**config.mk**
```make
export PLATFORM = asap7
export DESIGN_NAME = alu_addr_sequencer
export DESIGN_NICKNAME = d
export VERILOG_FILES = /design/src/rtl/alu_addr_sequencer.sv
export SDC_FILE = /design/constraint.sdc
export NUM_CORES = 1
export LEC_CHECK = 0
export ABC_CLOCK_PERIOD_IN_PS = 790
export BUFFER_PORTS_ARGS = -buffer_cell BUFx3_ASAP7_75t_R
export CELL_PAD_IN_SITES_DETAIL_PLACEMENT = 1
export CELL_PAD_IN_SITES_GLOBAL_PLACEMENT = 2
export CORE_MARGIN = 2.5
export CORE_UTILIZATION = 38
export CORNER = TC
export DETAILED_ROUTE_END_ITERATION = 8
export PLACE_DENSITY = 0.93
export RECOVER_POWER = 50
export SLEW_MARGIN = 20
export SYNTH_ARGS = -nofsm -noshare
export SYNTH_HDL_FRONTEND = slang
export SYNTH_SLANG_ARGS = --single-unit
```
**constraint.sdc**
```tcl
# times in ps, capacitances in fF
create_clock -name clk -period 790 [get_ports clk]
set_input_delay 39.5 -clock clk [delete_from_list [all_inputs] [get_ports clk]]
set_output_delay 39.5 -clock clk [all_outputs]
set_load 2 [all_outputs]
```
**src/rtl/alu_addr_sequencer.sv**
```systemverilog
// Effective-address sequencer for the 8-bit ALU: low byte in LO, optional high-byte fixup in HI.
// Handles absolute-indexed, zero-page-indexed and relative-branch addressing.
module alu_addr_sequencer (
  input  logic        clk,
  input  logic        reset_n,
  input  logic        req_valid,
  input  logic [1:0]  mode,
  input  logic [15:0] base,
  input  logic [7:0]  index,
  input  logic        force_fix,
  output logic [7:0]  alu_a,
  output logic [7:0]  alu_b,
  output logic        alu_carry_in,
  output logic [7:0]  alu_operation,
  input  logic [8:0]  alu_f,
  output logic        busy,
  output logic        done,
  output logic [15:0] addr,
  output logic        page_cross,
  output logic [1:0]  fsm_state
);

  // Request handshake: req_valid is a single-cycle start strobe that is
  // accepted only in IDLE; it is ignored, not queued, in every other state.
  typedef enum logic [1:0] {
    S_IDLE = 2'd0,
    S_LO   = 2'd1,
    S_HI   = 2'd2,
    S_DONE = 2'd3
  } state_t;

  localparam logic [1:0] MODE_ABS = 2'b00;
  localparam logic [1:0] MODE_ZP  = 2'b01;
  localparam logic [1:0] MODE_REL = 2'b10;

  localparam logic [7:0] OP_ADD = 8'h80;
  localparam logic [7:0] OP_ADC = 8'h60;

  state_t      state;
  state_t      state_next;

  logic [15:0] base_q;
  logic [7:0]  index_q;
  logic [1:0]  mode_q;
  logic        force_q;
  logic [7:0]  lo_q;
  logic        c_q;
  logic        need_q;

  logic        need;
  logic        take_hi;
  logic [7:0]  skip_hi;

  // A negative branch offset borrows from the high byte unless the low add carried.
  always_comb begin
    need = 1'b0;
    case (mode_q)
      MODE_ABS: need = alu_f[8];
      MODE_ZP:  need = 1'b0;
      MODE_REL: need = index_q[7] ? ~alu_f[8] : alu_f[8];
      default:  need = alu_f[8];
    endcase
  end

  assign take_hi = need | (force_q & (mode_q != MODE_ZP));
  assign skip_hi = (mode_q == MODE_ZP) ? 8'h00 : base_q[15:8];

  always_comb begin
    state_next    = state;
    alu_a         = 8'h00;
    alu_b         = 8'h00;
    alu_carry_in  = 1'b0;
    alu_operation = 8'h00;
    case (state)
      S_IDLE: begin
        if (req_valid) state_next = S_LO;
      end
      S_LO: begin
        alu_a         = base_q[7:0];
        alu_b         = index_q;
        alu_operation = OP_ADD;
        state_next    = take_hi ? S_HI : S_DONE;
      end
      S_HI: begin
        alu_a         = base_q[15:8];
        alu_b         = ((mode_q == MODE_REL) && index_q[7]) ? 8'hFF : 8'h00;
        alu_carry_in  = c_q;
        alu_operation = OP_ADC;
        state_next    = S_DONE;
      end
      S_DONE: begin
        state_next = S_IDLE;
      end
      default: state_next = S_IDLE;
    endcase
  end

  always_ff @(posedge clk or negedge reset_n) begin
    if (!reset_n) begin
      state      <= S_IDLE;
      base_q     <= 16'h0000;
      index_q    <= 8'h00;
      mode_q     <= MODE_ABS;
      force_q    <= 1'b0;
      lo_q       <= 8'h00;
      c_q        <= 1'b0;
      need_q     <= 1'b0;
      addr       <= 16'h0000;
      page_cross <= 1'b0;
    end else begin
      state <= state_next;
      case (state)
        S_IDLE: begin
          if (req_valid) begin
            base_q  <= base;
            index_q <= index;
            mode_q  <= (mode == 2'b11) ? MODE_ABS : mode;
            force_q <= force_fix;
          end
        end
        S_LO: begin
          lo_q   <= alu_f[7:0];
          c_q    <= alu_f[8];
          need_q <= need;
          // Without a fixup the address is complete now; zp drops the carry.
          if (!take_hi) begin
            addr       <= {skip_hi, alu_f[7:0]};
            page_cross <= need;
          end
        end
        S_HI: begin
          addr       <= {alu_f[7:0], lo_q};
          page_cross <= need_q;
        end
        default: ;
      endcase
    end
  end

  assign busy      = (state != S_IDLE);
  assign done      = (state == S_DONE);
  assign fsm_state = state;

endmodule

```
==> flow_metrics.env, run 1 <==
export IMPL_coreArea_um2=103.0
export IMPL_cts_buffers=5
export IMPL_rsz0062_at_grt="no"
export IMPL_initial_core_util_pct=39.75
export IMPL_vias=2942
export IMPL_rows=37
export IMPL_htreeDepth=2
export IMPL_groute_usage_overall_pct=5.309
export IMPL_avgSynthCellArea_um2=0.1534
export IMPL_cts_resized=0
export IMPL_setup_worst_path_start_class="register"
export IMPL_dp_hpwl_um=763.9
export IMPL_worstMarginPinSlew_ps=258.0
export IMPL_path_buf_inv=2
export IMPL_die_area_um2=236.6
export IMPL_reg2reg_depth=6
export IMPL_hold_viol=0
export IMPL_die_w_um=15.38
export IMPL_cts_root_buf="BUFx2"
export IMPL_tritoncts="built"
export IMPL_dr_pass1_iters=2
export IMPL_io_pins=85
export IMPL_n_fill_cell=733
export IMPL_grt_start_max_net_pins=57
export IMPL_drive_above_1_share_pct=35.21
export IMPL_n_antenna_cell=0
export IMPL_synth_warnings=1
export IMPL_synth_sequential_area_ratio_pct=51.83
export IMPL_wire_per_inst_um=2.076
export IMPL_grt_pass1_vias=2874
export IMPL_nNetsFinal=464
export IMPL_vdd_drop_max_mv=2.428
export IMPL_routed_wl_mm=1.038
export IMPL_cts_path_max_buffers=2
export IMPL_ys_seq_elements=56
export IMPL_cp_depth=6
export IMPL_gp_congestion=0.5117
export IMPL_finalSetupTns_ps=0
export IMPL_min_path_type="input port to register"
export IMPL_max_stage_delay_ps=133
export IMPL_critPathSlowestCell="AND4x1"
export IMPL_drcViolationCount=0
export IMPL_portBuffers=79
export IMPL_finalSetupViolations=0
export IMPL_wl_m3_um=462
export IMPL_fmax_mhz=2098
export IMPL_post_route_period_util_pct=60.34
export IMPL_clk_latency_ps=61
export IMPL_syn_inst=267
export IMPL_grt_overflow=0
export IMPL_final_antenna_net_count=0
export IMPL_design_area_um2=53.74
export IMPL_grt_pass1_wl_mm=1.590
export IMPL_slew_violations=0
export IMPL_slew_headroom_pct=19.37
export IMPL_syn_cell_area_um2=40.96
export IMPL_hold_path_depth=3
export IMPL_required_ps=848
export IMPL_path_class="register to register"
export IMPL_die_h_um=15.38
export IMPL_min_period_ps=476.7
export IMPL_routed_via_density=5.884
export IMPL_synth_distinct_cells=30
export IMPL_power_per_cell_area_mw_per_mm2=8752
export IMPL_power_leakage_nw=34.69
export IMPL_drt_iter0_markers=64
export IMPL_cts_sinks=56
export IMPL_end_kind="register"
export IMPL_area_growth_pct=31.22
export IMPL_place_area_um2=50.55
export IMPL_critical_path_max_fanout=26
export IMPL_route_m4_wl_um=168
export IMPL_status="completed"
export IMPL_drv_cap=0
export IMPL_clock_skew_final_ps=8.269
export IMPL_cpLargestDelayFamily="simple AND/OR/NAND/NOR gates"
export IMPL_clk_pin_slew_ps=53
export IMPL_critical_path_arrival_ps=535
export IMPL_worstPathCellList="INVx4, NAND2x2, INVx3, AND4x1, NOR2x2, AO32x1"
export IMPL_wl_m2_um=361
layer usage:
metal / vias to the layer above / share of wire (%) / GRT usage [%]
M4: 40 / 16 / 4.530
M2: 1616 / 35 / 10.08
M1: 1127 / - / -
M3: 159 / 45 / 9.987
M6: 0 / 0 / 0
M5: 0 / 4.3 / 1.583
M7: - / 0 / 0
power breakdown:
part | switching [W] | internal (W)
combinational | 0.000129 | 0.000114
clock | 0.0000262 | 0.0000155
sequential | 0.0000402 | 0.000146
timing repair:
action / 4_1_cts / 5_1_grt
hold buffers: 36 / 1
endpoints found under the hold margin: 48 / 9
setup buffers: 0 / 0
cells in the mapped netlist:
cell type / count / area share [%]
DFFASRHQNx1: 56 / 52
AO21x1: 37 / 7.9
NOR2x1: 35 / 7.5
INVx1: 33 / 3.5
BUFx2: 19 / 3.4
AOI21x1: 9 / 2.6
OAI21x1: 9 / 2.6
AOI221x1: 8 / 4.0
AOI22x1: 8 / 2.8
OA21x2: 8 / 2.0
OAI22x1: 8 / 2.8
OR2x2: 8 / 1.7
BUFx6f: 4 / 1.4
NAND2x1: 4 / 0.85
AND3x1: 3 / 0.64
AND2x2: 2 / 0.43
BUFx3: 2 / 0.43
OR3x1: 2 / 0.43
AND4x1: 1 / 0.25
AO211x2: 1 / 0.57
AO32x1: 1 / 0.28
INVx2: 1 / 0.14
INVx3: 1 / 0.18
INVx4: 1 / 0.21
NAND2x2: 1 / 0.36
NOR2x2: 1 / 0.36
OA22x2: 1 / 0.36
OR4x1: 1 / 0.25
TIEHIx1: 1 / 0.11
TIELOx1: 1 / 0.11
cells in the final DEF, fill, tap and decap left out, drive strengths merged:
| master | instances |
|---|---|
| BUF | 124 |
| DFFASRHQN | 56 |
| TIEHI | 56 |
| AO21 | 37 |
| INV | 37 |
| NOR2 | 36 |
| OAI21 | 9 |
| AOI21 | 9 |
| OAI22 | 8 |
| OA21 | 8 |
| AOI221 | 8 |
| OR2 | 8 |
| AOI22 | 8 |
| TIELO | 5 |
| NAND2 | 5 |
| AND3 | 3 |
| OR3 | 2 |
| AND2 | 2 |
| OR4 | 1 |
| AO211 | 1 |
| AND4 | 1 |
| AO32 | 1 |
| OA22 | 1 |
area by class of cell:
cell class / count / area (um^2) / share of cell area, %
Clock inverter: 1 / 0.07290 / 0.1356
Timing Repair Buffer: 117 / 9.404 / 17.50
Sequential cell: 56 / 21.23 / 39.50
Clock buffer: 7 / 0.7144 / 1.329
Inverter: 36 / 1.662 / 3.093
Tie cell: 61 / 2.668 / 4.965
Multi-Input combinational cell: 148 / 15.83 / 29.46
Tap cell: 74 / 2.158 / 4.015
state kept, by name (all words and copies together), names as in the netlist:
signal	flops
force_q	1
fsm_state	2
mode_q	2
page_cross	1
addr	16
base_q	16
c_q	1
index_q	8
need_q	1
lo_q	8
worst reg2reg max path, stage by stage, from the launching register on:
cell         delay (ps)
DFFASRHQNx1         100
INVx4                20
NAND2x2              39
INVx3                70
AND4x1              134
NOR2x2               63
AO32x1               50
kinds of logic after synthesis:
family / Yosys count / share of synthesized area (%)
AO/OA/AOI/OAI: 90 / 25.92
buffers and inverters: 61 / 9.292
flip-flops: 56 / 51.83
other: 2 / 0.2136
AND/OR/NAND/NOR: 58 / 12.74
through the flow:
step	std cells	worst slack [ps]	hold slack, ps	utilization (%)	total power [W]
2_1_floorplan	326	527.4	18.34	-	0.0003744
3_3_place_gp	455	335.3	58.23	49.06	0.0004332
3_5_place_dp	455	321.0	58.44	49.06	0.0004388
4_1_cts	499	316.2	2.870	52.37	0.0004813
5_1_grt	500	292.2	0.4842	52.16	0.0004932
6_report	500	313.3	3.486	52.16	0.0004704
final timing paths:
kind	start	endpoint	slack, ps
worst max-delay path	fsm_state[0]	page_cross	313
worst min-delay path	base[5]	base_q[5]	3
worst max register to register	fsm_state[0]	page_cross	313
worst min register to register	lo_q[0]	addr[0]	52
max in group asynchronous	reset_n	index_q[2]	699
min in group asynchronous	reset_n	fsm_state[0]	36
Power figures use the tool's default switching activity.
==> inputs of run 2 (changes only) <==
--- a/config.mk
+++ b/config.mk
@@ -5,15 +5,15 @@
 export SDC_FILE = /design/constraint.sdc
 export NUM_CORES = 1
 export LEC_CHECK = 0
-export ABC_CLOCK_PERIOD_IN_PS = 790
+export ABC_CLOCK_PERIOD_IN_PS = 395
 export BUFFER_PORTS_ARGS = -buffer_cell BUFx3_ASAP7_75t_R
 export CELL_PAD_IN_SITES_DETAIL_PLACEMENT = 1
 export CELL_PAD_IN_SITES_GLOBAL_PLACEMENT = 2
 export CORE_MARGIN = 2.5
-export CORE_UTILIZATION = 38
+export CORE_UTILIZATION = 32
 export CORNER = TC
 export DETAILED_ROUTE_END_ITERATION = 8
-export PLACE_DENSITY = 0.93
+export PLACE_DENSITY = 0.85
 export RECOVER_POWER = 50
 export SLEW_MARGIN = 20
 export SYNTH_ARGS = -nofsm -noshare
==> constraint.sdc (replaced) <==
# times in ps, capacitances in fF
create_clock -name clk -period 395 [get_ports clk]
set_input_delay 19.75 -clock clk [delete_from_list [all_inputs] [get_ports clk]]
set_output_delay 19.75 -clock clk [all_outputs]
set_load 2 [all_outputs]
==> run 2 against run 1 <==
Effect of this change:
- combinational power is 110% higher
- worst hold slack worse by 2.8 ps
- first-iteration DRC count decreased by 27%
- design area grew 7.2%
- sequential share of layout area is 2.6 points lower
- clock skew down 4.1 ps
- global-route usage shrank 0.44 points
- die area increased by 12%
- clock-buffer cell count unchanged
- non-clock buffer count grew 45
- register-to-register slack lost 220 ps
- critical endpoint is now alu_b[4]
==> flow_metrics.env, run 2 (synthesis results as in run 1) <==
export IMPL_status="completed"
export IMPL_hold_viol=0
export IMPL_cts_sinks=56
export IMPL_clk_latency_ps=58
export IMPL_grt_pass1_wl_mm=1.683
export IMPL_die_h_um=16.31
export IMPL_rsz0062_at_grt="no"
export IMPL_cts_root_buf="BUFx4"
export IMPL_worst_slack_ps=44.28
export IMPL_layout_common_cells="BUFx2 (96), BUFx3 (63), DFFASRHQNx1 (56), TIEHIx1 (56), AO21x1 (37)"
export IMPL_vias=3183
export IMPL_coreArea_um2=124.3
export IMPL_max_stage_delay_ps=87
export IMPL_reg2reg_from="mode_q[1]"
export IMPL_rr_endpoint="addr[5]"
export IMPL_slew_violations=0
export IMPL_final_cells=552
export IMPL_path_class="register to output port"
export IMPL_timing_reg2reg_setup_slack_ps=94
export IMPL_drcViolationCount=0
export IMPL_layout_commonest_cell="BUFx2"
export IMPL_post_route_period_util_pct=88.79
export IMPL_groute_usage_overall_pct=4.869
export IMPL_area_growth_pct=40.62
export IMPL_holdPathEnd="addr[4]"
export IMPL_routed_wl_mm=1.071
export IMPL_cpLargestDelayFamily="simple AND/OR/NAND/NOR gates"
export IMPL_cts_hold_fix_buffers=74
export IMPL_gp_congestion=0.5229
export IMPL_use_m2_pct=9.849
export IMPL_fmax_mhz=2851
export IMPL_clock_skew_final_ps=4.147
export IMPL_drt_iter0_markers=47
export IMPL_die_area_um2=266.1
export IMPL_nNetsFinal=509
export IMPL_initial_core_util_pct=32.94
export IMPL_cts_buffers=5
export IMPL_dr_pass1_iters=3
export IMPL_p_total_w=0.0009681
export IMPL_min_period_ps=350.7
export IMPL_vdd_drop_max_mv=6.869
export IMPL_io_pins=85
export IMPL_portBuffers=79
export IMPL_worstMarginPinSlew_ps=281.8
export IMPL_reg2reg_depth=6
export IMPL_grt_pass1_vias=3145
export IMPL_clk_pin_slew_ps=29
export IMPL_pre_cts_ws_ps=98.00
export IMPL_htreeDepth=2
export IMPL_power_leakage_nw=38.76
export IMPL_die_w_um=16.31
export IMPL_finalSetupViolations=0
export IMPL_wire_per_inst_um=1.940
export IMPL_cts_resized=0
export IMPL_required_ps=375
export IMPL_min_path_type="input port to register"
export IMPL_hold_path_depth=4
export IMPL_post_cts_setup_buffers=0
export IMPL_worstPathCellList="INVx1, NAND2x1, OR4x1, OAI21x1, BUFx3"
export IMPL_setup_worst_path_start_class="register"
export IMPL_critical_path_max_fanout=8
export IMPL_path_buf_inv=2
export IMPL_n_antenna_cell=0
export IMPL_power_per_cell_area_mw_per_mm2=16810
export IMPL_grt_overflow=0
export IMPL_critical_path_arrival_ps=331
export IMPL_cts_path_max_buffers=2
export IMPL_n_fill_cell=838
export IMPL_end_kind="output port"
export IMPL_m4_usage_pct=3.662
export IMPL_drive_above_1_share_pct=41.28
export IMPL_rows=41
export IMPL_dp_hpwl_um=786.9
export IMPL_final_antenna_net_count=0
export IMPL_placedCellCount=468
export IMPL_busiest_layer="M2"
export IMPL_use_m3_pct=9.252
export IMPL_slew_headroom_pct=11.94
export IMPL_tritoncts="built"
export IMPL_drv_cap=0
export IMPL_worstHoldStart="alu_f[4]"
export IMPL_hold_slack_ps=0.6997
export IMPL_finalSetupTns_ps=0
export IMPL_routed_via_density=5.766
export IMPL_top_regs="addr: 16 flops, base_q: 16 flops"
export IMPL_grt_start_max_net_pins=57
export IMPL_critPathSlowestCell="DFFASRHQNx1"
[run 2: routing by layer]
metal | part of all wire (%) | wire [um] | up-vias
M1 | - | - | 1216
M2 | 37 | 399 | 1772
M3 | 44 | 475 | 158
M4 | 14 | 154 | 37
M5 | 3.9 | 42 | 0
M6 | 0 | 0 | 0
M7 | 0 | 0 | -
[run 2: power by group]
group	switching (W)	leakage [nW]	internal, W	total (W)
sequential	0.0000823	9.77	0.000292	0.000375
combinational	0.000263	27.9	0.000241	0.000504
clock	0.0000492	1.07	0.0000401	0.0000893
total	0.000395	38.8	0.000573	0.000968
[run 2: cell type report]
class	instances	area [um^2]	share of cell area (%)
tie	61	2.668	4.633
multi-input combinational	148	15.83	27.49
sequential	56	21.23	36.86
inverter	36	1.662	2.886
tap	82	2.391	4.152
timing repair buffer	162	12.95	22.48
clock buffer	7	0.8602	1.494
[run 2: worst max path at each step]
stage	startpoint	to	slack, ps	cells after the start
after detailed placement	mode_q[1]	addr[7]	98	6
after global routing	fsm_state[1]	alu_b[5]	31	5
after floorplan	fsm_state[0]	addr[0]	134	9
after global placement	fsm_state[0]	addr[6]	103	7
after CTS	fsm_state[1]	alu_b[4]	43	5
final	fsm_state[1]	alu_b[4]	44	5
[run 2: per-stage QoR]
| step | utilization (%) | cell area [um^2] |
|---|---|---|
| after global routing | 46.32 | 57.59 |
| after detailed placement | 41.33 | 51.39 |
| after floorplan | - | 43.54 |
| final | 46.32 | 57.59 |
| after CTS | 46.36 | 57.65 |
| after global placement | 41.33 | 51.39 |
[run 2: worst min-delay path, cell delays in order]
cell	delay, ps
BUFx2	15
BUFx3	18
AOI21x1	12
AOI22x1	11
==> inputs of run 3 (changes only) <==
--- a/config.mk
+++ b/config.mk
@@ -13,6 +13,7 @@
 export CORE_UTILIZATION = 32
 export CORNER = TC
 export DETAILED_ROUTE_END_ITERATION = 8
+export HOLD_SLACK_MARGIN = 15.0
 export PLACE_DENSITY = 0.85
 export RECOVER_POWER = 50
 export SLEW_MARGIN = 20
==> run 3 against run 2 <==
Effect of this change:
- sequential cell count unchanged
- first-iteration DRC count is 60% higher
- worst hold slack better by 15 ps
- power rose by 5.1%
- non-clock buffer count increased by 32
- sequential share of layout area decreased by 1.4 points
- clock skew grew 0.25 ps
==> flow_metrics.env, run 3 (synthesis results as in run 1) <==
export IMPL_status="completed"
export IMPL_clk_latency_ps=59
export IMPL_hold_slack_ps=15.53
export IMPL_portBuffers=79
export IMPL_slew_headroom_pct=63.96
export IMPL_tritoncts="built"
export IMPL_n_antenna_cell=0
export IMPL_cts_sinks=56
export IMPL_seqCellArea_um2=21.23
export IMPL_reg2reg_from="mode_q[1]"
export IMPL_wire_per_inst_um=1.880
export IMPL_top_regs="addr: 16 flops, base_q: 16 flops"
export IMPL_power_leakage_nw=40.98
export IMPL_htreeDepth=2
export IMPL_timing_reg2reg_setup_slack_ps=93
export IMPL_initial_core_util_pct=32.94
export IMPL_worstMarginPinSlew_ps=115.3
export IMPL_required_ps=375
export IMPL_drv_cap=0
export IMPL_die_h_um=16.31
export IMPL_rsz0062_at_grt="no"
export IMPL_die_area_um2=266.1
export IMPL_cts_path_max_buffers=2
export IMPL_reg2reg_depth=6
export IMPL_rr_endpoint="addr[5]"
export IMPL_vdd_drop_max_mv=7.057
export IMPL_grt_pass1_wl_mm=1.733
export IMPL_min_period_ps=350.1
export IMPL_fin_util_pct=48.17
export IMPL_routed_via_density=5.663
export IMPL_multi_input_area_um2=15.83
export IMPL_grt_start_max_net_pins=57
export IMPL_clk_pin_slew_ps=30
export IMPL_wl_m2_um=410
export IMPL_wl_m3_um=498
export IMPL_area_growth_pct=46.24
export IMPL_critPathCapture="alu_b[5]"
export IMPL_dp_hpwl_um=786.9
export IMPL_groute_usage_overall_pct=5.014
export IMPL_drive_above_1_share_pct=45.02
export IMPL_slew_violations=0
export IMPL_routed_wl_mm=1.098
export IMPL_nNetsFinal=541
export IMPL_layout_common_cells="BUFx2 (130), BUFx3 (61), DFFASRHQNx1 (56), TIEHIx1 (56), AO21x1 (37)"
export IMPL_critical_path_max_fanout=8
export IMPL_setup_worst_path_start_class="register"
export IMPL_grt_pass1_vias=3267
export IMPL_post_cts_setup_buffers=0
export IMPL_path_class="register to output port"
export IMPL_cts_root_buf="BUFx4"
export IMPL_drt_iter0_markers=75
export IMPL_dr_pass1_iters=3
export IMPL_power_per_cell_area_mw_per_mm2=17000
export IMPL_finalSetupTns_ps=0
export IMPL_layout_commonest_cell="BUFx2"
export IMPL_gp_congestion=0.5229
export IMPL_crit_path_start="fsm_state[1]"
export IMPL_die_w_um=16.31
export IMPL_final_antenna_net_count=0
export IMPL_post_route_period_util_pct=88.64
export IMPL_vias=3307
export IMPL_cts_buffers=5
export IMPL_grt_overflow=0
export IMPL_min_path_type="input port to register"
export IMPL_n_fill_cell=862
export IMPL_hold_viol=0
export IMPL_finalSetupViolations=0
export IMPL_drcViolationCount=0
export IMPL_end_kind="output port"
export IMPL_io_pins=85
export IMPL_fmax_mhz=2856
export IMPL_coreArea_um2=124.3
export IMPL_rows=41
export IMPL_critical_path_arrival_ps=330
export IMPL_clock_skew_final_ps=4.392
export IMPL_route_m4_wl_um=146
-- run 3: timing repair --
action                                 4_1_cts  5_1_grt
hold buffers                               101        6
gates resized for setup                      0        0
endpoints found under the hold margin      109       14
-- run 3: critical path: stages (launching register included) --
cell         delay, ps
DFFASRHQNx1         87
INVx1               28
NAND2x1             25
OR4x1               83
OAI21x1             19
BUFx3               24
-- run 3: area by class of cell --
| cell class | count | share of cell area (%) |
|---|---|---|
| multi-input cells | 148 | 26.44 |
| inverters | 36 | 2.775 |
| clock buffers | 7 | 1.436 |
| flip-flops and latches | 56 | 35.44 |
| tie cells | 61 | 4.455 |
| repair buffers | 194 | 25.46 |
| well taps | 82 | 3.992 |
-- run 3: worst min path at each step --
| stage | cells after the start | end | slack [ps] | from |
|---|---|---|---|---|
| after floorplan | 0 | addr[0] | -1 | reset_n |
| after detailed placement | 2 | index_q[3] | 43 | index[3] |
| after CTS | 3 | index_q[7] | -9 | index[7] |
| after global placement | 2 | index_q[3] | 43 | index[3] |
| after global routing | 4 | lo_q[5] | 16 | alu_f[5] |
| final | 4 | c_q | 16 | alu_f[8] |
-- run 3: routing by layer --
layer / vias to the layer above / GRT usage [%] / share of wire (%)
M5: 0 / 1.152 / 3.9
M6: 0 / 0 / 0
M4: 37 / 3.484 / 13
M1: 1280 / - / -
M3: 155 / 9.726 / 45
M7: - / 0 / 0
M2: 1835 / 10.21 / 37
-- run 3: through the flow --
stage                     setup slack, ps  std cells  area (um^2)  power [W]
after detailed placement            98.00        468        51.39  0.0008902
after CTS                           43.02        576        59.62   0.001037
after global placement              102.7        468        51.39  0.0008800
after floorplan                     133.9        326        43.54  0.0007488
final                               44.88        584        59.89   0.001018
after global routing                30.20        584        59.89   0.001068
-- run 3: where the power goes --
| part | leakage (nW) | switching, W | internal, W |
|---|---|---|---|
| combinational | 30.1 | 0.000276 | 0.000277 |
| sequential | 9.77 | 0.0000824 | 0.000292 |
| clock | 1.07 | 0.0000494 | 0.0000401 |
